### src/rtl/roic_word_align_if.sv
// Purpose : word stream from the lane deserializer into the aligner, and the
//           aligned word stream plus lock status out to the readout assembler.
// Latency : n/a (wiring only). Backpressure: none; din_valid is a strobe, no ready.
// Ports   : din/din_valid/train_en flow master->slave; dout/dout_valid/locked/
//           bit_offset/align_err flow slave->master.
interface roic_word_align_if #(
  parameter int WORD_SIZE = 24,
  parameter int OFF_W     = 5
);
  logic [WORD_SIZE-1:0] din;
  logic                 din_valid;
  logic                 train_en;
  logic [WORD_SIZE-1:0] dout;
  logic                 dout_valid;
  logic                 locked;
  logic [OFF_W-1:0]     bit_offset;
  logic                 align_err;

  // Upstream side: the deserializer / test driver.
  modport master (
    output din, din_valid, train_en,
    input  dout, dout_valid, locked, bit_offset, align_err
  );

  // Aligner side.
  modport slave (
    input  din, din_valid, train_en,
    output dout, dout_valid, locked, bit_offset, align_err
  );
endinterface

### src/rtl/roic_word_align.sv
// Purpose : finds the ROIC training word at any bit offset across two frame words,
//           locks to it and emits bit-aligned words plus lock status.
// Latency : 1 fclk from a din_valid word to dout/dout_valid while locked.
// Backpressure: none; every din_valid word is consumed, idle cycles hold all state.
// Ports   : fclk (only clock), rst (sync, active-high), bus (slave modport:
//           din/din_valid/train_en in; dout/dout_valid/locked/bit_offset/align_err out).
module roic_word_align #(
  parameter int                   WORD_SIZE    = 24,
  parameter logic [WORD_SIZE-1:0] SYNC_PATTERN = 24'hFFF000,
  parameter int                   LOCK_COUNT   = 4,
  parameter int                   LOSS_COUNT   = 4,
  parameter int                   OFF_W        = 5
) (
  input  logic               fclk,
  input  logic               rst,
  roic_word_align_if.slave   bus
);

  localparam int CNT_MAX = (LOCK_COUNT > LOSS_COUNT) ? LOCK_COUNT : LOSS_COUNT;
  localparam int CNT_W   = $clog2(CNT_MAX + 1);
  localparam logic [CNT_W-1:0] LOCK_C = CNT_W'(LOCK_COUNT);
  localparam logic [CNT_W-1:0] LOSS_C = CNT_W'(LOSS_COUNT);
  localparam logic [CNT_W-1:0] SAT_C  = CNT_W'(CNT_MAX);

  typedef enum logic [1:0] {
    ST_SEARCH  = 2'd0,
    ST_CONFIRM = 2'd1,
    ST_LOCKED  = 2'd2
  } state_t;

  state_t               state;
  logic [WORD_SIZE-1:0] prev_word;
  logic [CNT_W-1:0]     match_cnt;
  logic [CNT_W-1:0]     miss_cnt;

  logic [WORD_SIZE-1:0] dout_q;
  logic                 dout_valid_q;
  logic                 locked_q;
  logic [OFF_W-1:0]     bit_offset_q;
  logic                 align_err_q;

  // Two-word window; MSB is the oldest bit received.
  logic [2*WORD_SIZE-1:0] win;
  logic [2*WORD_SIZE-1:0] win_sh;
  logic [WORD_SIZE-1:0]   cand;
  logic                   cand_ok;
  logic                   hit;
  logic [OFF_W-1:0]       hit_off;
  logic [CNT_W-1:0]       match_inc;
  logic [CNT_W-1:0]       miss_inc;

  assign win     = {prev_word, bus.din};
  // Shifting left by the offset brings candidate k into the top word.
  assign win_sh  = win << bit_offset_q;
  assign cand    = win_sh[2*WORD_SIZE-1 -: WORD_SIZE];
  assign cand_ok = (cand == SYNC_PATTERN);

  // Scan downwards so the last assignment, i.e. the lowest matching offset, wins.
  always_comb begin
    hit     = 1'b0;
    hit_off = '0;
    for (int k = WORD_SIZE - 1; k >= 0; k--) begin
      if (win[2*WORD_SIZE-1-k -: WORD_SIZE] == SYNC_PATTERN) begin
        hit     = 1'b1;
        hit_off = OFF_W'(k);
      end
    end
  end

  // Saturating increments: counters stick at their ceiling instead of wrapping.
  assign match_inc = (match_cnt == SAT_C) ? match_cnt : match_cnt + 1'b1;
  assign miss_inc  = (miss_cnt  == SAT_C) ? miss_cnt  : miss_cnt  + 1'b1;

  always_ff @(posedge fclk) begin
    if (rst) begin
      state        <= ST_SEARCH;
      prev_word    <= '0;
      match_cnt    <= '0;
      miss_cnt     <= '0;
      dout_q       <= '0;
      dout_valid_q <= 1'b0;
      locked_q     <= 1'b0;
      bit_offset_q <= '0;
      align_err_q  <= 1'b0;
    end else begin
      dout_valid_q <= 1'b0;
      align_err_q  <= 1'b0;
      if (bus.din_valid) begin
        prev_word <= bus.din;
        case (state)
          ST_SEARCH: begin
            if (bus.train_en && hit) begin
              bit_offset_q <= hit_off;
              match_cnt    <= CNT_W'(1);
              if (LOCK_COUNT == 1) begin
                state    <= ST_LOCKED;
                locked_q <= 1'b1;
                miss_cnt <= '0;
              end else begin
                state <= ST_CONFIRM;
              end
            end
          end

          ST_CONFIRM: begin
            if (bus.train_en) begin
              if (cand_ok) begin
                match_cnt <= match_inc;
                if (match_inc >= LOCK_C) begin
                  state    <= ST_LOCKED;
                  locked_q <= 1'b1;
                  miss_cnt <= '0;
                end
              end else begin
                // Abandon this candidate quietly; it was never announced as locked.
                state     <= ST_SEARCH;
                match_cnt <= '0;
              end
            end
          end

          ST_LOCKED: begin
            // The word that triggers unlock is still delivered downstream.
            dout_q       <= cand;
            dout_valid_q <= 1'b1;
            if (bus.train_en) begin
              if (!cand_ok) begin
                if (miss_inc >= LOSS_C) begin
                  state       <= ST_SEARCH;
                  locked_q    <= 1'b0;
                  align_err_q <= 1'b1;
                  match_cnt   <= '0;
                  miss_cnt    <= '0;
                end else begin
                  miss_cnt <= miss_inc;
                end
              end else begin
                miss_cnt <= '0;
              end
            end
          end

          default: state <= ST_SEARCH;
        endcase
      end
    end
  end

  assign bus.dout       = dout_q;
  assign bus.dout_valid = dout_valid_q;
  assign bus.locked     = locked_q;
  assign bus.bit_offset = bit_offset_q;
  assign bus.align_err  = align_err_q;

endmodule

### src/flat_wrapper.sv
// flat-port wrapper written by rule: the top's interface ports become plain ports
module roic_word_align_flat 
#(
  parameter int                   WORD_SIZE    = 24,
  parameter logic [WORD_SIZE-1:0] SYNC_PATTERN = 24'hFFF000,
  parameter int                   LOCK_COUNT   = 4,
  parameter int                   LOSS_COUNT   = 4,
  parameter int                   OFF_W        = 5
)
  (fclk, rst, bus_din, bus_din_valid, bus_train_en, bus_dout, bus_dout_valid, bus_locked, bus_bit_offset, bus_align_err);
  roic_word_align_if #(.WORD_SIZE(WORD_SIZE), .OFF_W(OFF_W)) bus_i ();
  input  logic fclk;
  input  logic rst;
  input wire logic [$bits(bus_i.din)-1:0] bus_din;
  input wire logic [$bits(bus_i.din_valid)-1:0] bus_din_valid;
  input wire logic [$bits(bus_i.train_en)-1:0] bus_train_en;
  output wire logic [$bits(bus_i.dout)-1:0] bus_dout;
  output wire logic [$bits(bus_i.dout_valid)-1:0] bus_dout_valid;
  output wire logic [$bits(bus_i.locked)-1:0] bus_locked;
  output wire logic [$bits(bus_i.bit_offset)-1:0] bus_bit_offset;
  output wire logic [$bits(bus_i.align_err)-1:0] bus_align_err;
  assign bus_i.din = bus_din;
  assign bus_i.din_valid = bus_din_valid;
  assign bus_i.train_en = bus_train_en;
  assign bus_dout = bus_i.dout;
  assign bus_dout_valid = bus_i.dout_valid;
  assign bus_locked = bus_i.locked;
  assign bus_bit_offset = bus_i.bit_offset;
  assign bus_align_err = bus_i.align_err;
  roic_word_align #(.WORD_SIZE(WORD_SIZE), .SYNC_PATTERN(SYNC_PATTERN), .LOCK_COUNT(LOCK_COUNT), .LOSS_COUNT(LOSS_COUNT), .OFF_W(OFF_W)) u_core (.fclk(fclk), .rst(rst), .bus(bus_i));
endmodule
### config.mk
export PLATFORM = asap7
export DESIGN_NAME = roic_word_align_flat
export DESIGN_NICKNAME = d
export VERILOG_FILES = /design/src/rtl/roic_word_align_if.sv /design/src/rtl/roic_word_align.sv /design/src/flat_wrapper.sv
export SDC_FILE = /design/constraint.sdc
export NUM_CORES = 1
export LEC_CHECK = 0
export BUFFER_PORTS_ARGS = -buffer_cell BUFx3_ASAP7_75t_R
export CAP_MARGIN = 20
export CORE_ASPECT_RATIO = 1.4
export CORE_MARGIN = 1.2
export CORE_UTILIZATION = 29
export CORNER = TC
export DETAILED_ROUTE_END_ITERATION = 8
export SLEW_MARGIN = 25
export SYNTH_ARGS = -nofsm -noshare
export SYNTH_HDL_FRONTEND = slang
export SYNTH_SLANG_ARGS = --single-unit
### constraint.sdc
# times in ps, capacitances in fF
create_clock -name fclk -period 450 [get_ports fclk]
set_input_delay 22.5 -clock fclk [delete_from_list [all_inputs] [get_ports fclk]]
set_output_delay 22.5 -clock fclk [all_outputs]
set_load 0.5 [all_outputs]
==> report_table.html, run 1 <==
<table>
<tr><th>Metric</th><th>Value</th></tr>
<tr><th colspan="2">Final layout</th></tr>
<tr><td>Register area</td><td>18.4 um2</td></tr>
<tr><td>Count of antenna diodes in the layout</td><td>0</td></tr>
<tr><td>Design Area, Final</td><td>120 um2</td></tr>
<tr><td>Proportion of layout cells with a drive suffix above 1</td><td>45.6%</td></tr>
<tr><td>Post-layout nets</td><td>1048</td></tr>
<tr><td>Top library cells by usage in the layout, fill and taps aside</td><td>BUFx3 (145), NAND2x1 (100), OA211x2 (98)</td></tr>
<tr><td>Area Growth Syn to Fin</td><td>19.4%</td></tr>
<tr><td>Total area of multi-input combinational cells</td><td>72.4 um2</td></tr>
<tr><td>Fill cell total of the finished layout</td><td>1626</td></tr>
<tr><td>Final Non-Filler Cells</td><td>1187</td></tr>
<tr><td>Most frequent standard cell in the layout excluding fill and tap cells</td><td>BUFx3</td></tr>
<tr><th colspan="2">Clocking</th></tr>
<tr><td>Depth of the CTS H-tree</td><td>3</td></tr>
<tr><td>Clock root cell</td><td>BUFx8</td></tr>
<tr><td>Total CTS buffers</td><td>9</td></tr>
<tr><td>Later-pin clock latency in the skew report</td><td>57 ps</td></tr>
<tr><td>Clock-pin slew reported for the worst setup and hold paths after clock tree synthesis</td><td>17 ps</td></tr>
<tr><td>TritonCTS clock tree</td><td>done</td></tr>
<tr><td>Maximum root-to-sink buffer count</td><td>2</td></tr>
<tr><td>Clock tree sinks</td><td>63</td></tr>
<tr><th colspan="2">Placed design</th></tr>
<tr><td>Detailed Place HPWL</td><td>2.70 mm</td></tr>
<tr><td>Post-Place Cell Area</td><td>114 um2</td></tr>
<tr><td>Final RePlAce weighted congestion</td><td>0.639</td></tr>
<tr><td>Placed Instances</td><td>1154</td></tr>
<tr><td>Setup WS pre-CTS</td><td>-20.1 ps</td></tr>
<tr><td>Count of port buffers added during placement</td><td>59</td></tr>
<tr><th colspan="2">Global routing</th></tr>
<tr><td>Largest net degree at the start of global routing</td><td>50</td></tr>
<tr><td>Wire length of the first global-routing pass</td><td>4.77 mm</td></tr>
<tr><td>Global Route M3 Usage</td><td>19.8%</td></tr>
<tr><td>M2 Track Usage GR</td><td>17.6%</td></tr>
<tr><td>Via count of the first global-routing pass</td><td>8510</td></tr>
<tr><td>Gr busiest metal</td><td>M3</td></tr>
<tr><td>Global router's overall resource usage</td><td>8.69%</td></tr>
<tr><td>M4 usage in global routing</td><td>1.55%</td></tr>
<tr><td>Grt ovf</td><td>0</td></tr>
<tr><th colspan="2">Synthesis</th></tr>
<tr><td>Number of synthesized register bits</td><td>63</td></tr>
<tr><td>Mapped Area</td><td>101 um2</td></tr>
<tr><td>Seq/Total Area, Yosys</td><td>18.3%</td></tr>
<tr><td>Cells after synthesis</td><td>898</td></tr>
<tr><td>Average instance area after synthesis</td><td>0.112 um2</td></tr>
<tr><td>Mapped Nets</td><td>926</td></tr>
<tr><td>Most frequently used flop master after synthesis</td><td>DFFHQNx1</td></tr>
<tr><td>Ys Warns</td><td>1</td></tr>
<tr><td>Netlist cell types</td><td>44</td></tr>
<tr><td>Post-synth ARST share</td><td>0%</td></tr>
<tr><th colspan="2">Pwr</th></tr>
<tr><td>Leakage</td><td>128 nW</td></tr>
<tr><td>Worst-case vdd ir drop</td><td>0.00191 V</td></tr>
<tr><td>Total chip power</td><td>0.000466 W</td></tr>
<tr><td>Power density normalized to cell area</td><td>3880 mW/mm2</td></tr>
<tr><th colspan="2">Timing</th></tr>
<tr><td>Number of hold violations in the final report</td><td>0</td></tr>
<tr><td>Fin worst setup slack</td><td>-9.02 ps</td></tr>
<tr><td>Final setup violation count</td><td>5</td></tr>
<tr><td>Headroom to the max-slew limit</td><td>39.1%</td></tr>
<tr><td>RSZ-0062 raised after global routing</td><td>true</td></tr>
<tr><td>Aggregate negative setup slack</td><td>-28.8 ps</td></tr>
<tr><td>Achievable frequency</td><td>2180 MHz</td></tr>
<tr><td>Portion of the clock cycle consumed by the worst path in the final layout</td><td>102%</td></tr>
<tr><td>Min cycle time layout</td><td>459 ps</td></tr>
<tr><td>Transition time at the pin with the least slew margin</td><td>195 ps</td></tr>
<tr><td>Post-route clock skew</td><td>5.31 ps</td></tr>
<tr><td>Max Transition Viols Final</td><td>0</td></tr>
<tr><th colspan="2">Critical path</th></tr>
<tr><td>Crit-path max FO</td><td>8</td></tr>
<tr><td>Critical path class</td><td>reg2reg</td></tr>
<tr><td>Required time of the critical path</td><td>499 ps</td></tr>
<tr><td>Endpoint type of the worst setup path</td><td>register</td></tr>
<tr><td>Crit path launch type</td><td>register</td></tr>
<tr><td>Signal arrival time at the worst endpoint</td><td>508 ps</td></tr>
<tr><td>Cells on worst reg2reg path</td><td>13</td></tr>
<tr><th colspan="2">Routing</th></tr>
<tr><td>M4 Routed Length</td><td>288 um</td></tr>
<tr><td>Detailed-route wire length</td><td>3.29 mm</td></tr>
<tr><td>Via-to-Cell Ratio</td><td>8.19</td></tr>
<tr><td>Drt first-iter violations</td><td>233</td></tr>
<tr><td>Routed Antenna Nets</td><td>0</td></tr>
<tr><td>Wire length the detailed router placed on M2</td><td>1.12 mm</td></tr>
<tr><td>DR DRC count</td><td>0</td></tr>
<tr><td>DR pass1 iterations</td><td>4</td></tr>
<tr><td>Drt wl/cell</td><td>2.77 um</td></tr>
<tr><td>Overall via count from detail_route</td><td>9722</td></tr>
<tr><td>Wire length on M3</td><td>1.76 mm</td></tr>
<tr><th colspan="2">Worst hold path</th></tr>
<tr><td>Worst hold-check path type</td><td>in2reg</td></tr>
<tr><td>Worst hold stages</td><td>3</td></tr>
<tr><th colspan="2">Floorplan</th></tr>
<tr><td>Cell row count</td><td>81</td></tr>
<tr><td>Area of the die</td><td>443 um2</td></tr>
<tr><td>Chip width</td><td>18.1 um</td></tr>
<tr><td>Initial cell density of the core</td><td>29.3%</td></tr>
<tr><td>Floorplan die height</td><td>24.4 um</td></tr>
<tr><td>Core outline area</td><td>342 um2</td></tr>
<tr><td>Number of top-level design ports</td><td>60</td></tr>
<tr><th colspan="2">Status</th></tr>
<tr><td>Run status</td><td>complete, but fails checks</td></tr>
<tr><td>Failing checks</td><td>setup timing</td></tr>
<tr><th colspan="2">Flow run</th></tr>
<tr><td>MaxCap Viol Count</td><td>0</td></tr>
</table>
-- kinds of logic (layout without fill, tap and decap cells) --
| logic type | Yosys count | after routing | synth area share, % |
|---|---|---|---|
| AND/OR/NAND/NOR | 360 | 360 | 34.4 |
| AO/OA/AOI/OAI | 312 | 312 | 37.0 |
| buffers and inverters | 162 | 289 | 10.2 |
| flip-flops | 63 | 63 | 18.3 |
| XOR/XNOR | 1 | 1 | 0.160 |
-- per-stage QoR --
| stage | utilization (%) | hold slack [ps] |
|---|---|---|
| 2_1_floorplan | - | 45.2 |
| 3_3_place_gp | 33.4 | 54.1 |
| 3_5_place_dp | 33.4 | 55.5 |
| 4_1_cts | 34.7 | 9.64 |
| 5_1_grt | 35.0 | 12.2 |
| 6_report | 35.0 | 8.83 |
-- flip-flops by register name (all words and copies together), names as in the netlist --
register and flops:
u_core.miss_cnt 2, u_core.bus.dout_valid 1, u_core.bus.dout 24, u_core.bus.bit_offset 5, u_core.match_cnt 3, u_core.bus.locked 1, u_core.state 2, u_core.bus.align_err 1
u_core.prev_word 24
-- cell type report --
cell class | instances | share of cell area, %
inverter | 99 | 3.64
tap | 162 | 3.94
multi-input combinational | 673 | 60.4
sequential | 63 | 15.3
clock inverter | 5 | 0.534
timing repair buffer | 174 | 14.4
clock buffer | 11 | 1.77
-- where the power goes --
group          switching [W]  internal [W]
Sequential        0.00000571      0.000170
Clock              0.0000778     0.0000996
Combinational      0.0000587     0.0000535
Total               0.000142      0.000323
-- routing by layer --
| metal | vias up | part of all wire [%] |
|---|---|---|
| M3 | 706 | 54 |
| M2 | 5313 | 34 |
| M6 | 0 | 0 |
| M4 | 97 | 8.7 |
| M7 | - | 0 |
| M5 | 0 | 3.8 |
| M1 | 3606 | - |
-- path summary, 6_finish.rpt --
check | startpoint | endpoint | slack [ps]
setup / recovery | u_core.bus.bit_offset[0]$_SDFFE_PP0P_ | u_core.match_cnt[1]$_SDFFE_PP0P_ | -9
hold / removal | rst | u_core.miss_cnt[0]$_SDFFE_PP0P_ | 9
setup reg to reg | u_core.bus.bit_offset[0]$_SDFFE_PP0P_ | u_core.match_cnt[1]$_SDFFE_PP0P_ | -9
hold reg to reg | u_core.bus.dout[0]$_SDFFE_PP0P_ | u_core.bus.dout[0]$_SDFFE_PP0P_ | 76
-- repair_timing --
action	CTS	global route
hold buffers	1	0
cloned	2	0
setup buffers	8	7
gates resized for setup	24	13
pin swaps	17	23
endpoints found under the setup margin	9	9
endpoints found under the hold margin	5	0
-- Yosys cell counts, types with 31 or more instances --
cell | count | area (um2)
OR3x1 | 45 | 3.94
OA21x2 | 61 | 6.23
AND4x1 | 32 | 3.27
INVx1 | 97 | 4.24
BUFx2 | 44 | 3.21
AND2x2 | 32 | 2.80
OA211x2 | 98 | 11.4
OR4x1 | 35 | 3.57
DFFHQNx1 | 63 | 18.4
AO22x1 | 31 | 4.07
NAND2x1 | 105 | 9.19
AO21x1 | 35 | 3.06
-- worst max-delay path: stages, from the launching register on --
cell      delay, ps
DFFHQNx3         68
BUFx6f           25
BUFx12f          21
BUFx12f          19
NAND2x1          10
OA211x2          42
AOI21x1          28
AO32x1           33
OR4x1            30
AND4x2           45
AND4x1           34
AOI22x1          14
OA211x2          36
OR4x2            40
(Power assumes the default switching activity.)
==> inputs of run 2 (changes only) <==
ABC_AREA = 1   (was default)
==> run 2 against run 1 <==
Against the previous run:
- largest power group unchanged
- flip-flop and latch count unchanged
- synthesized cell count up 45%
- clock skew down 0.61 ps
- the flow still finishes with violations (setup timing)
- via count up 23%
- sequential share of layout area down 4.0 points
- setup slack better by 7.0 ps
- wire length up 26%
- combinational power up 33%
- final cell count up 36%
- clock-buffer cell count up 2
==> report_table.html, run 2 <==
<table>
<tr><th>Metric</th><th>Value</th></tr>
<tr><th colspan="2">Routing</th></tr>
<tr><td>Overall via count from detail_route</td><td>11938 (+23%)</td></tr>
<tr><td>Detailed-route wire length</td><td>4.16 mm (+26%)</td></tr>
<tr><td>Drt first-iter violations</td><td>104 (-55%)</td></tr>
<tr><td>Routed Antenna Nets</td><td>0 (unchanged)</td></tr>
<tr><td>DR pass1 iterations</td><td>4 (unchanged)</td></tr>
<tr><td>DR DRC count</td><td>0 (unchanged)</td></tr>
<tr><td>Drt wl/cell</td><td>2.57 um (-7.3%)</td></tr>
<tr><td>Via-to-Cell Ratio</td><td>7.37 (-10%)</td></tr>
<tr><th colspan="2">Clocking</th></tr>
<tr><td>Total CTS buffers</td><td>9 (unchanged)</td></tr>
<tr><td>Clock-pin slew reported for the worst setup and hold paths after clock tree synthesis</td><td>17 ps (about the same)</td></tr>
<tr><td>Later-pin clock latency in the skew report</td><td>57 ps (about the same)</td></tr>
<tr><td>Maximum root-to-sink buffer count</td><td>2 (unchanged)</td></tr>
<tr><td>TritonCTS clock tree</td><td>done</td></tr>
<tr><td>Depth of the CTS H-tree</td><td>3 (unchanged)</td></tr>
<tr><td>Clock tree sinks</td><td>63 (unchanged)</td></tr>
<tr><td>Clock root cell</td><td>BUFx8</td></tr>
<tr><th colspan="2">Synthesis</th></tr>
<tr><td>Top area cells in the synthesized netlist</td><td>AOI21x1 (20%), OAI21x1 (19%), DFFHQNx1 (13%)</td></tr>
<tr><td>Cells after synthesis</td><td>1302 (+45%)</td></tr>
<tr><td>Seq/Total Area, Yosys</td><td>12.9% (-5.4 points)</td></tr>
<tr><td>Average instance area after synthesis</td><td>0.109 um2 (-2.4%)</td></tr>
<tr><td>Ys Warns</td><td>1 (unchanged)</td></tr>
<tr><td>Top cells by count, synth</td><td>AOI21x1 (238), OAI21x1 (228), NOR2x1 (158)</td></tr>
<tr><td>Mapped Area</td><td>142 um2 (+41%)</td></tr>
<tr><td>Netlist cell types</td><td>35 (-20%)</td></tr>
<tr><td>Cell taking the most area after synthesis</td><td>AOI21x1</td></tr>
<tr><td>Cell with the most instances after synthesis</td><td>AOI21x1</td></tr>
<tr><td>Compound-cell area share of the yosys netlist</td><td>44.6% (+7.6 points)</td></tr>
<tr><td>Yosys top cell area share</td><td>19.5% (+1.2 points)</td></tr>
<tr><td>Number of synthesized register bits</td><td>63 (unchanged)</td></tr>
<tr><td>XOR/XNOR Fraction of Synth Area</td><td>0.226% (+0.066 points)</td></tr>
<tr><td>Mapped Nets</td><td>1330 (+44%)</td></tr>
<tr><td>Post-synthesis share of cell area spent on full adders, half adders and majority gates</td><td>0% (unchanged)</td></tr>
<tr><td>Area fraction in and, or, nand and nor cells after synthesis</td><td>30.3% (-4.2 points)</td></tr>
<tr><td>Largest family of logic cells by synthesized area</td><td>compound AO/OA/AOI/OAI gates</td></tr>
<tr><td>Most frequently used flop master after synthesis</td><td>DFFHQNx1</td></tr>
<tr><td>Post-synth ARST share</td><td>0% (unchanged)</td></tr>
<tr><th colspan="2">Timing</th></tr>
<tr><td>Final setup violation count</td><td>5 (unchanged)</td></tr>
<tr><td>Aggregate negative setup slack</td><td>-7.21 ps (+21.6 ps)</td></tr>
<tr><td>Achievable frequency</td><td>2210 MHz (+1.5%)</td></tr>
<tr><td>Smallest hold slack</td><td>2.86 ps (-5.97 ps)</td></tr>
<tr><td>Transition time at the pin with the least slew margin</td><td>165 ps (-29.4 ps)</td></tr>
<tr><td>Portion of the clock cycle consumed by the worst path in the final layout</td><td>100% (-1.5 points)</td></tr>
<tr><td>Number of hold violations in the final report</td><td>0 (unchanged)</td></tr>
<tr><td>Max Transition Viols Final</td><td>0 (unchanged)</td></tr>
<tr><td>Fin worst setup slack</td><td>-2.05 ps (+6.97 ps)</td></tr>
<tr><td>RSZ-0062 raised after global routing</td><td>true</td></tr>
<tr><td>Min cycle time layout</td><td>452 ps (-6.97 ps)</td></tr>
<tr><td>Headroom to the max-slew limit</td><td>48.3% (+9.2 points)</td></tr>
<tr><td>Post-route clock skew</td><td>4.70 ps (-0.610 ps)</td></tr>
<tr><th colspan="2">Pwr</th></tr>
<tr><td>Cell internal pwr</td><td>0.000359 W (+11%)</td></tr>
<tr><td>Total chip power</td><td>0.000531 W (+14%)</td></tr>
<tr><td>Power density normalized to cell area</td><td>3250 mW/mm2 (-16%)</td></tr>
<tr><td>Fraction of power consumed by the clock network</td><td>38.5% (+0.4 points)</td></tr>
<tr><td>Reported net switching power</td><td>0.000172 W (+21%)</td></tr>
<tr><td>Leakage</td><td>162 nW (+27%)</td></tr>
<tr><td>Proportion of total power due to net switching</td><td>32.3% (+1.8 points)</td></tr>
<tr><td>Fraction of power consumed by sequential logic</td><td>33.4% (-4.4 points)</td></tr>
<tr><td>Combinational Power Share</td><td>28.1% (+4.0 points)</td></tr>
<tr><td>Worst-case vdd ir drop</td><td>0.00178 V (-6.7%)</td></tr>
<tr><th colspan="2">Floorplan</th></tr>
<tr><td>Floorplan die height</td><td>28.6 um (+17%)</td></tr>
<tr><td>Cell row count</td><td>96 (+19%)</td></tr>
<tr><td>Chip width</td><td>21.1 um (+16%)</td></tr>
<tr><td>Area of the die</td><td>604 um2 (+36%)</td></tr>
<tr><td>Initial cell density of the core</td><td>29.4% (+0.093 points)</td></tr>
<tr><td>Core outline area</td><td>483 um2 (+41%)</td></tr>
<tr><td>Number of top-level design ports</td><td>60 (unchanged)</td></tr>
<tr><th colspan="2">Flow run</th></tr>
<tr><td>MaxCap Viol Count</td><td>0 (unchanged)</td></tr>
<tr><th colspan="2">Status</th></tr>
<tr><td>Failing checks</td><td>setup timing</td></tr>
<tr><td>Run status</td><td>complete, but fails checks</td></tr>
<tr><th colspan="2">Worst hold path</th></tr>
<tr><td>Worst hold-check path type</td><td>in2reg</td></tr>
<tr><td>Worst hold stages</td><td>2 (-1)</td></tr>
<tr><th colspan="2">Global routing</th></tr>
<tr><td>Global router's overall resource usage</td><td>8.30% (-0.39 points)</td></tr>
<tr><td>Grt ovf</td><td>0 (unchanged)</td></tr>
<tr><td>Largest net degree at the start of global routing</td><td>43 (-14%)</td></tr>
<tr><td>Wire length of the first global-routing pass</td><td>6.28 mm (+32%)</td></tr>
<tr><td>Via count of the first global-routing pass</td><td>10956 (+29%)</td></tr>
<tr><th colspan="2">Critical path</th></tr>
<tr><td>Critical path class</td><td>reg2reg</td></tr>
<tr><td>Cell repeated most along the worst path</td><td>OAI21x1</td></tr>
<tr><td>Signal arrival time at the worst endpoint</td><td>492 ps (-16 ps)</td></tr>
<tr><td>Number of stages on the worst setup path</td><td>17 (+4)</td></tr>
<tr><td>Cells on worst reg2reg path</td><td>17 (+4)</td></tr>
<tr><td>CP cell instances</td><td>BUFx12f &gt; BUFx6f &gt; NAND2x1 &gt; INVx2 &gt; OAI21x1 &gt; AOI21x1 &gt; OAI21x1 &gt; AOI21x1 &gt; NOR2x1 &gt; NOR2x1 &gt; NAND2x1 &gt; NOR2x1 &gt; NAND3x2 &gt; NOR3x1 &gt; OAI21x1 &gt; OAI21x1 &gt; AOI21x1</td></tr>
<tr><td>Slowest CP cell</td><td>DFFHQNx3</td></tr>
<tr><td>Crit-path max FO</td><td>10 (+2)</td></tr>
<tr><td>Kind of cell adding the most delay to the critical path</td><td>simple AND/OR/NAND/NOR gates</td></tr>
<tr><td>Endpoint type of the worst setup path</td><td>register</td></tr>
<tr><td>Count of buffer and inverter cells on the critical path</td><td>3 (unchanged)</td></tr>
<tr><td>Required time of the critical path</td><td>490 ps (-9 ps)</td></tr>
<tr><td>Crit path launch type</td><td>register</td></tr>
<tr><td>Delay of the slowest cell on the worst path</td><td>81 ps (+13 ps)</td></tr>
<tr><th colspan="2">Placed design</th></tr>
<tr><td>Detailed Place HPWL</td><td>3.44 mm (+28%)</td></tr>
<tr><td>Final RePlAce weighted congestion</td><td>0.588 (-8.0%)</td></tr>
<tr><td>Count of port buffers added during placement</td><td>59 (unchanged)</td></tr>
<tr><td>Post-Place Cell Area</td><td>156 um2 (+36%)</td></tr>
<tr><th colspan="2">Final layout</th></tr>
<tr><td>Area Growth Syn to Fin</td><td>14.8%</td></tr>
<tr><td>Share of the core filled with cells</td><td>33.8% (-1.3 points)</td></tr>
<tr><td>Post-layout nets</td><td>1450 (+38%)</td></tr>
<tr><td>Top library cells by usage in the layout, fill and taps aside</td><td>AOI21x1 (238), OAI21x1 (228), BUFx3 (156)</td></tr>
<tr><td>Proportion of layout cells with a drive suffix above 1</td><td>27.6% (-18 points)</td></tr>
<tr><td>Design Area, Final</td><td>163 um2 (+36%)</td></tr>
<tr><td>Count of antenna diodes in the layout</td><td>0 (unchanged)</td></tr>
<tr><td>Most frequent standard cell in the layout excluding fill and tap cells</td><td>AOI21x1</td></tr>
</table>
## run 2: cell count changes after synthesis, moves of 13 or more
cell     previous run  this run
OR5x1              19         4
NOR2x1             17       158
NOR2x2              0        20
OAI21x1            11       228
OR4x1              35         8
OR3x1              45         3
AO22x1             31         0
BUFx5               0        13
AOI21x1            12       238
OA211x2            98         3
INVx1              97       138
OR2x2              26         0
AOI22x1            17         1
NAND3x1             1        28
## run 2: cells by family after synthesis
group / after synthesis
DFF: 63
AOI/OAI and AO/OA: 557
buffers and inverters: 244
and+or+nand+nor: 436
xor gates and xnor gates: 2
## run 2: final timing paths
path / startpoint / endpoint / slack, ps
hold reg to reg: u_core.bus.dout[17]$_SDFFE_PP0P_ / u_core.bus.dout[17]$_SDFFE_PP0P_ / 67
setup reg to reg: u_core.bus.bit_offset[0]$_SDFFE_PP0P_ / u_core.bus.locked$_SDFFE_PP0P_ / -2
setup / recovery: u_core.bus.bit_offset[0]$_SDFFE_PP0P_ / u_core.bus.locked$_SDFFE_PP0P_ / -2
hold / removal: rst / u_core.bus.bit_offset[1]$_SDFFE_PP0P_ / 3
## run 2: layout make-up
class | instances | area [um2]
well taps | 192 | 5.60
repair inverters | 2 | 0.204
multi-input cells | 995 | 108
repair buffers | 207 | 21.1
clock inverters | 3 | 0.496
clock buffers | 13 | 2.77
inverters | 144 | 6.62
flip-flops and latches | 63 | 18.5
fillers | 2347 | 320
## run 2: what timing repair did
item	CTS	global route
resized for setup	21	20
hold endpoints to repair	10	2
endpoints found under the setup margin	8	8
gates cloned	3	1
pin swaps	22	19
hold buffers	10	2
setup buffers	5	2
## run 2: power groups by stage
stage / combinational, W / sequential (W) / clock [W]
detailed placement: 0.000144 / 0.000183 / 0
global placement: 0.000144 / 0.000183 / 0
finish: 0.000149 / 0.000177 / 0.000204
global route: 0.000155 / 0.000177 / 0.000213
floorplan: 0.000109 / 0.000181 / 0
CTS: 0.000147 / 0.000177 / 0.000206
## run 2: metal layers
metal / track usage (%) / up-vias / wire (um)
M3: 19.2 / 602 / 2340
M5: 1.60 / 0 / 94
M2: 17.0 / 6631 / 1410
M1: - / 4622 / -
M6: 0 / 0 / 0
M4: 1.86 / 83 / 316
M7: 0 / - / 0
## run 2: per-stage QoR
step | worst slack, ps | cells
5_1_grt | -14.1 | 1619
2_1_floorplan | 49.1 | 1302
4_1_cts | -1.41 | 1614
3_3_place_gp | -9.15 | 1580
3_5_place_dp | -12.4 | 1580
6_report | -2.05 | 1619
==> inputs of run 3 (changes only) <==
HOLD_SLACK_MARGIN = 3.0   (was default)
==> run 3 against run 2 <==
Against the previous run:
- sequential share of layout area barely moved
- clock-buffer cell count did not move
- via count rose by 0.84%
- global-route usage barely moved
- critical path depth did not move
- the run still ends with setup timing unresolved
- critical path type unchanged
- non-clock buffer count rose by 4
- setup slack got worse by 0.38 ps
==> report_table.html, run 3 (synthesis results as in run 2) <==
<table>
<tr><th>Metric</th><th>Value</th></tr>
<tr><th colspan="2">Timing</th></tr>
<tr><td>Headroom to the max-slew limit</td><td>48.3% (about the same)</td></tr>
<tr><td>Min cycle time layout</td><td>452 ps (+0.377 ps)</td></tr>
<tr><td>Smallest hold slack</td><td>4.58 ps (+1.72 ps)</td></tr>
<tr><td>Fin worst setup slack</td><td>-2.42 ps (-0.377 ps)</td></tr>
<tr><td>Achievable frequency</td><td>2210 MHz (about the same)</td></tr>
<tr><td>Number of hold violations in the final report</td><td>0 (unchanged)</td></tr>
<tr><td>Transition time at the pin with the least slew margin</td><td>165 ps (-0.000641 ps)</td></tr>
<tr><td>Post-route clock skew</td><td>4.57 ps (-0.125 ps)</td></tr>
<tr><td>Aggregate negative setup slack</td><td>-8.55 ps (-1.34 ps)</td></tr>
<tr><td>Max Transition Viols Final</td><td>0 (unchanged)</td></tr>
<tr><td>Final setup violation count</td><td>5 (unchanged)</td></tr>
<tr><td>RSZ-0062 raised after global routing</td><td>true</td></tr>
<tr><td>Portion of the clock cycle consumed by the worst path in the final layout</td><td>101% (about the same)</td></tr>
<tr><th colspan="2">Routing</th></tr>
<tr><td>M4 Routed Length</td><td>314 um (-0.63%)</td></tr>
<tr><td>Via-to-Cell Ratio</td><td>7.42 (+0.65%)</td></tr>
<tr><td>Detailed-route wire length</td><td>4.16 mm (about the same)</td></tr>
<tr><td>Drt first-iter violations</td><td>134 (+29%)</td></tr>
<tr><td>Wire length on M3</td><td>2.33 mm (-0.56%)</td></tr>
<tr><td>Wire length the detailed router placed on M2</td><td>1.43 mm (+1.1%)</td></tr>
<tr><td>Overall via count from detail_route</td><td>12038 (+0.84%)</td></tr>
<tr><td>DR DRC count</td><td>0 (unchanged)</td></tr>
<tr><td>DR pass1 iterations</td><td>4 (unchanged)</td></tr>
<tr><td>Routed Antenna Nets</td><td>0 (unchanged)</td></tr>
<tr><td>Drt wl/cell</td><td>2.57 um (-0.14%)</td></tr>
<tr><th colspan="2">Final layout</th></tr>
<tr><td>Most frequent standard cell in the layout excluding fill and tap cells</td><td>AOI21x1</td></tr>
<tr><td>Area Growth Syn to Fin</td><td>14.6%</td></tr>
<tr><td>Share of the core filled with cells</td><td>33.7% (-0.042 points)</td></tr>
<tr><td>Design Area, Final</td><td>163 um2 (-0.13%)</td></tr>
<tr><td>Count of antenna diodes in the layout</td><td>0 (unchanged)</td></tr>
<tr><td>Proportion of layout cells with a drive suffix above 1</td><td>27.3% (-0.34 points)</td></tr>
<tr><td>Post-layout nets</td><td>1453 (+0.21%)</td></tr>
<tr><td>Top library cells by usage in the layout, fill and taps aside</td><td>AOI21x1 (238), OAI21x1 (228), BUFx3 (156)</td></tr>
<tr><th colspan="2">Global routing</th></tr>
<tr><td>Gr busiest metal</td><td>M3</td></tr>
<tr><td>Global Route M3 Usage</td><td>19.2% (+0.024 points)</td></tr>
<tr><td>Largest net degree at the start of global routing</td><td>43 (unchanged)</td></tr>
<tr><td>Grt ovf</td><td>0 (unchanged)</td></tr>
<tr><td>M2 Track Usage GR</td><td>17.0% (unchanged)</td></tr>
<tr><td>Via count of the first global-routing pass</td><td>10968 (+0.11%)</td></tr>
<tr><td>M4 usage in global routing</td><td>1.86% (unchanged)</td></tr>
<tr><td>Wire length of the first global-routing pass</td><td>6.29 mm (about the same)</td></tr>
<tr><td>Global router's overall resource usage</td><td>8.30% (about the same)</td></tr>
<tr><th colspan="2">Critical path</th></tr>
<tr><td>Crit-path max FO</td><td>16 (+6)</td></tr>
<tr><td>Count of buffer and inverter cells on the critical path</td><td>3 (unchanged)</td></tr>
<tr><td>Slowest CP cell</td><td>DFFHQNx3</td></tr>
<tr><td>Cell repeated most along the worst path</td><td>OAI21x1</td></tr>
<tr><td>Delay of the slowest cell on the worst path</td><td>81 ps (about the same)</td></tr>
<tr><td>Signal arrival time at the worst endpoint</td><td>492 ps (about the same)</td></tr>
<tr><td>Crit path launch type</td><td>register</td></tr>
<tr><td>Kind of cell adding the most delay to the critical path</td><td>simple AND/OR/NAND/NOR gates</td></tr>
<tr><td>CP cell instances</td><td>BUFx6f &gt; INVx11 &gt; BUFx12f &gt; NOR2x1 &gt; OAI21x1 &gt; AOI21x1 &gt; OAI21x1 &gt; NAND2x1 &gt; AOI21x1 &gt; NOR2x1 &gt; NAND2x2 &gt; NOR2x2 &gt; NAND3x2 &gt; NOR3x1 &gt; OAI21x1 &gt; OAI21x1 &gt; AOI21x1</td></tr>
<tr><td>Critical path class</td><td>reg2reg</td></tr>
<tr><td>Endpoint type of the worst setup path</td><td>register</td></tr>
<tr><td>Required time of the critical path</td><td>490 ps (about the same)</td></tr>
<tr><th colspan="2">Floorplan</th></tr>
<tr><td>Core outline area</td><td>483 um2 (unchanged)</td></tr>
<tr><td>Area of the die</td><td>604 um2 (unchanged)</td></tr>
<tr><td>Number of top-level design ports</td><td>60 (unchanged)</td></tr>
<tr><td>Initial cell density of the core</td><td>29.4% (unchanged)</td></tr>
<tr><td>Chip width</td><td>21.1 um (unchanged)</td></tr>
<tr><td>Cell row count</td><td>96 (unchanged)</td></tr>
<tr><td>Floorplan die height</td><td>28.6 um (unchanged)</td></tr>
<tr><th colspan="2">Clocking</th></tr>
<tr><td>Clock-pin slew reported for the worst setup and hold paths after clock tree synthesis</td><td>18 ps (about the same)</td></tr>
<tr><td>Maximum root-to-sink buffer count</td><td>2 (unchanged)</td></tr>
<tr><td>Clock root cell</td><td>BUFx8</td></tr>
<tr><td>Depth of the CTS H-tree</td><td>3 (unchanged)</td></tr>
<tr><td>TritonCTS clock tree</td><td>done</td></tr>
<tr><td>Total CTS buffers</td><td>9 (unchanged)</td></tr>
<tr><td>Later-pin clock latency in the skew report</td><td>57 ps (about the same)</td></tr>
<tr><td>Clock tree sinks</td><td>63 (unchanged)</td></tr>
<tr><th colspan="2">Pwr</th></tr>
<tr><td>Power density normalized to cell area</td><td>3260 mW/mm2 (+0.14%)</td></tr>
<tr><td>Worst-case vdd ir drop</td><td>0.00178 V (about the same)</td></tr>
<tr><td>Leakage</td><td>162 nW (-0.30%)</td></tr>
<tr><th colspan="2">Status</th></tr>
<tr><td>Failing checks</td><td>setup timing</td></tr>
<tr><td>Run status</td><td>complete, but fails checks</td></tr>
<tr><th colspan="2">Placed design</th></tr>
<tr><td>Detailed Place HPWL</td><td>3.44 mm (unchanged)</td></tr>
<tr><td>Final RePlAce weighted congestion</td><td>0.588 (unchanged)</td></tr>
<tr><td>Setup WS pre-CTS</td><td>-12.4 ps (unchanged)</td></tr>
<tr><td>Post-Place Cell Area</td><td>156 um2 (unchanged)</td></tr>
<tr><td>Count of port buffers added during placement</td><td>59 (unchanged)</td></tr>
<tr><th colspan="2">Flow run</th></tr>
<tr><td>MaxCap Viol Count</td><td>0 (unchanged)</td></tr>
<tr><th colspan="2">Worst hold path</th></tr>
<tr><td>Worst hold-check path type</td><td>in2reg</td></tr>
</table>
-- run 3: cell types whose count changed in the layout (fill, tap and decap cells not counted) --
cell / previous run / this run
BUFx2: 12 / 16
NOR2x1: 146 / 149
NOR2x2: 32 / 29
INVx1: 134 / 136
INVx2: 7 / 5
NAND2x1: 94 / 96
NAND2x2: 18 / 16
AND2x2: 37 / 38
AND2x4: 1 / 0
INVx6: 1 / 0
-- run 3: final cells by class --
cell class,instances,area [um2]
Tap cell,192,5.60
Timing Repair Buffer,211,21.4
Fill cell,2347,320
Inverter,144,6.59
Clock inverter,3,0.496
Clock buffer,13,2.77
Multi-Input combinational cell,995,108
Sequential cell,63,18.5
Timing Repair inverter,1,0.0875
-- run 3: routing by layer --
layer | part of all wire, % | vias up
M1 | - | 4628
M2 | 34 | 6751
M3 | 56 | 583
M4 | 7.5 | 76
M5 | 2.3 | 0
M6 | 0 | 0
M7 | 0 | -
-- run 3: worst reg2reg max path: stages (launching register included) --
cell and delay [ps]:
DFFHQNx3 81, BUFx6f 32, INVx11 15, BUFx12f 36, NOR2x1 18, OAI21x1 18
AOI21x1 13, OAI21x1 19, NAND2x1 14, AOI21x1 22, NOR2x1 25, NAND2x2 20
NOR2x2 16, NAND3x2 26, NOR3x1 20, OAI21x1 30, OAI21x1 17, AOI21x1 14
-- run 3: worst paths after layout --
kind                                              start                                to  slack (ps)  cells after the start
setup / recovery  u_core.bus.bit_offset[0]$_SDFFE_PP0P_    u_core.bus.locked$_SDFFE_PP0P_          -2                     17
hold / removal                                      rst      u_core.state[1]$_SDFFE_PP0P_           5                      2
setup reg to reg  u_core.bus.bit_offset[0]$_SDFFE_PP0P_    u_core.bus.locked$_SDFFE_PP0P_          -2                     17
hold reg to reg        u_core.bus.dout[17]$_SDFFE_PP0P_  u_core.bus.dout[17]$_SDFFE_PP0P_          67                      2
-- run 3: repair_timing --
item                                    CTS  global route
setup buffers                             5             2
hold buffers                             14             2
endpoints found under the setup margin    8             8
cloned                                    3             0
hold endpoints to repair                 14             2
gates resized for setup                  21            10
pin swaps                                22            16
-- run 3: power breakdown --
group	internal (W)	switching, W
logic	0.0000596	0.0000895
clock network	0.000129	0.0000748
registers	0.000170	0.00000697
-- run 3: stage by stage --
| stage | std cells | power [W] |
|---|---|---|
| finish | 1622 | 0.000531 |
| global route | 1622 | 0.000545 |
| CTS | 1618 | 0.000531 |
| global placement | 1580 | 0.000326 |
| detailed placement | 1580 | 0.000327 |
| floorplan | 1302 | 0.000289 |
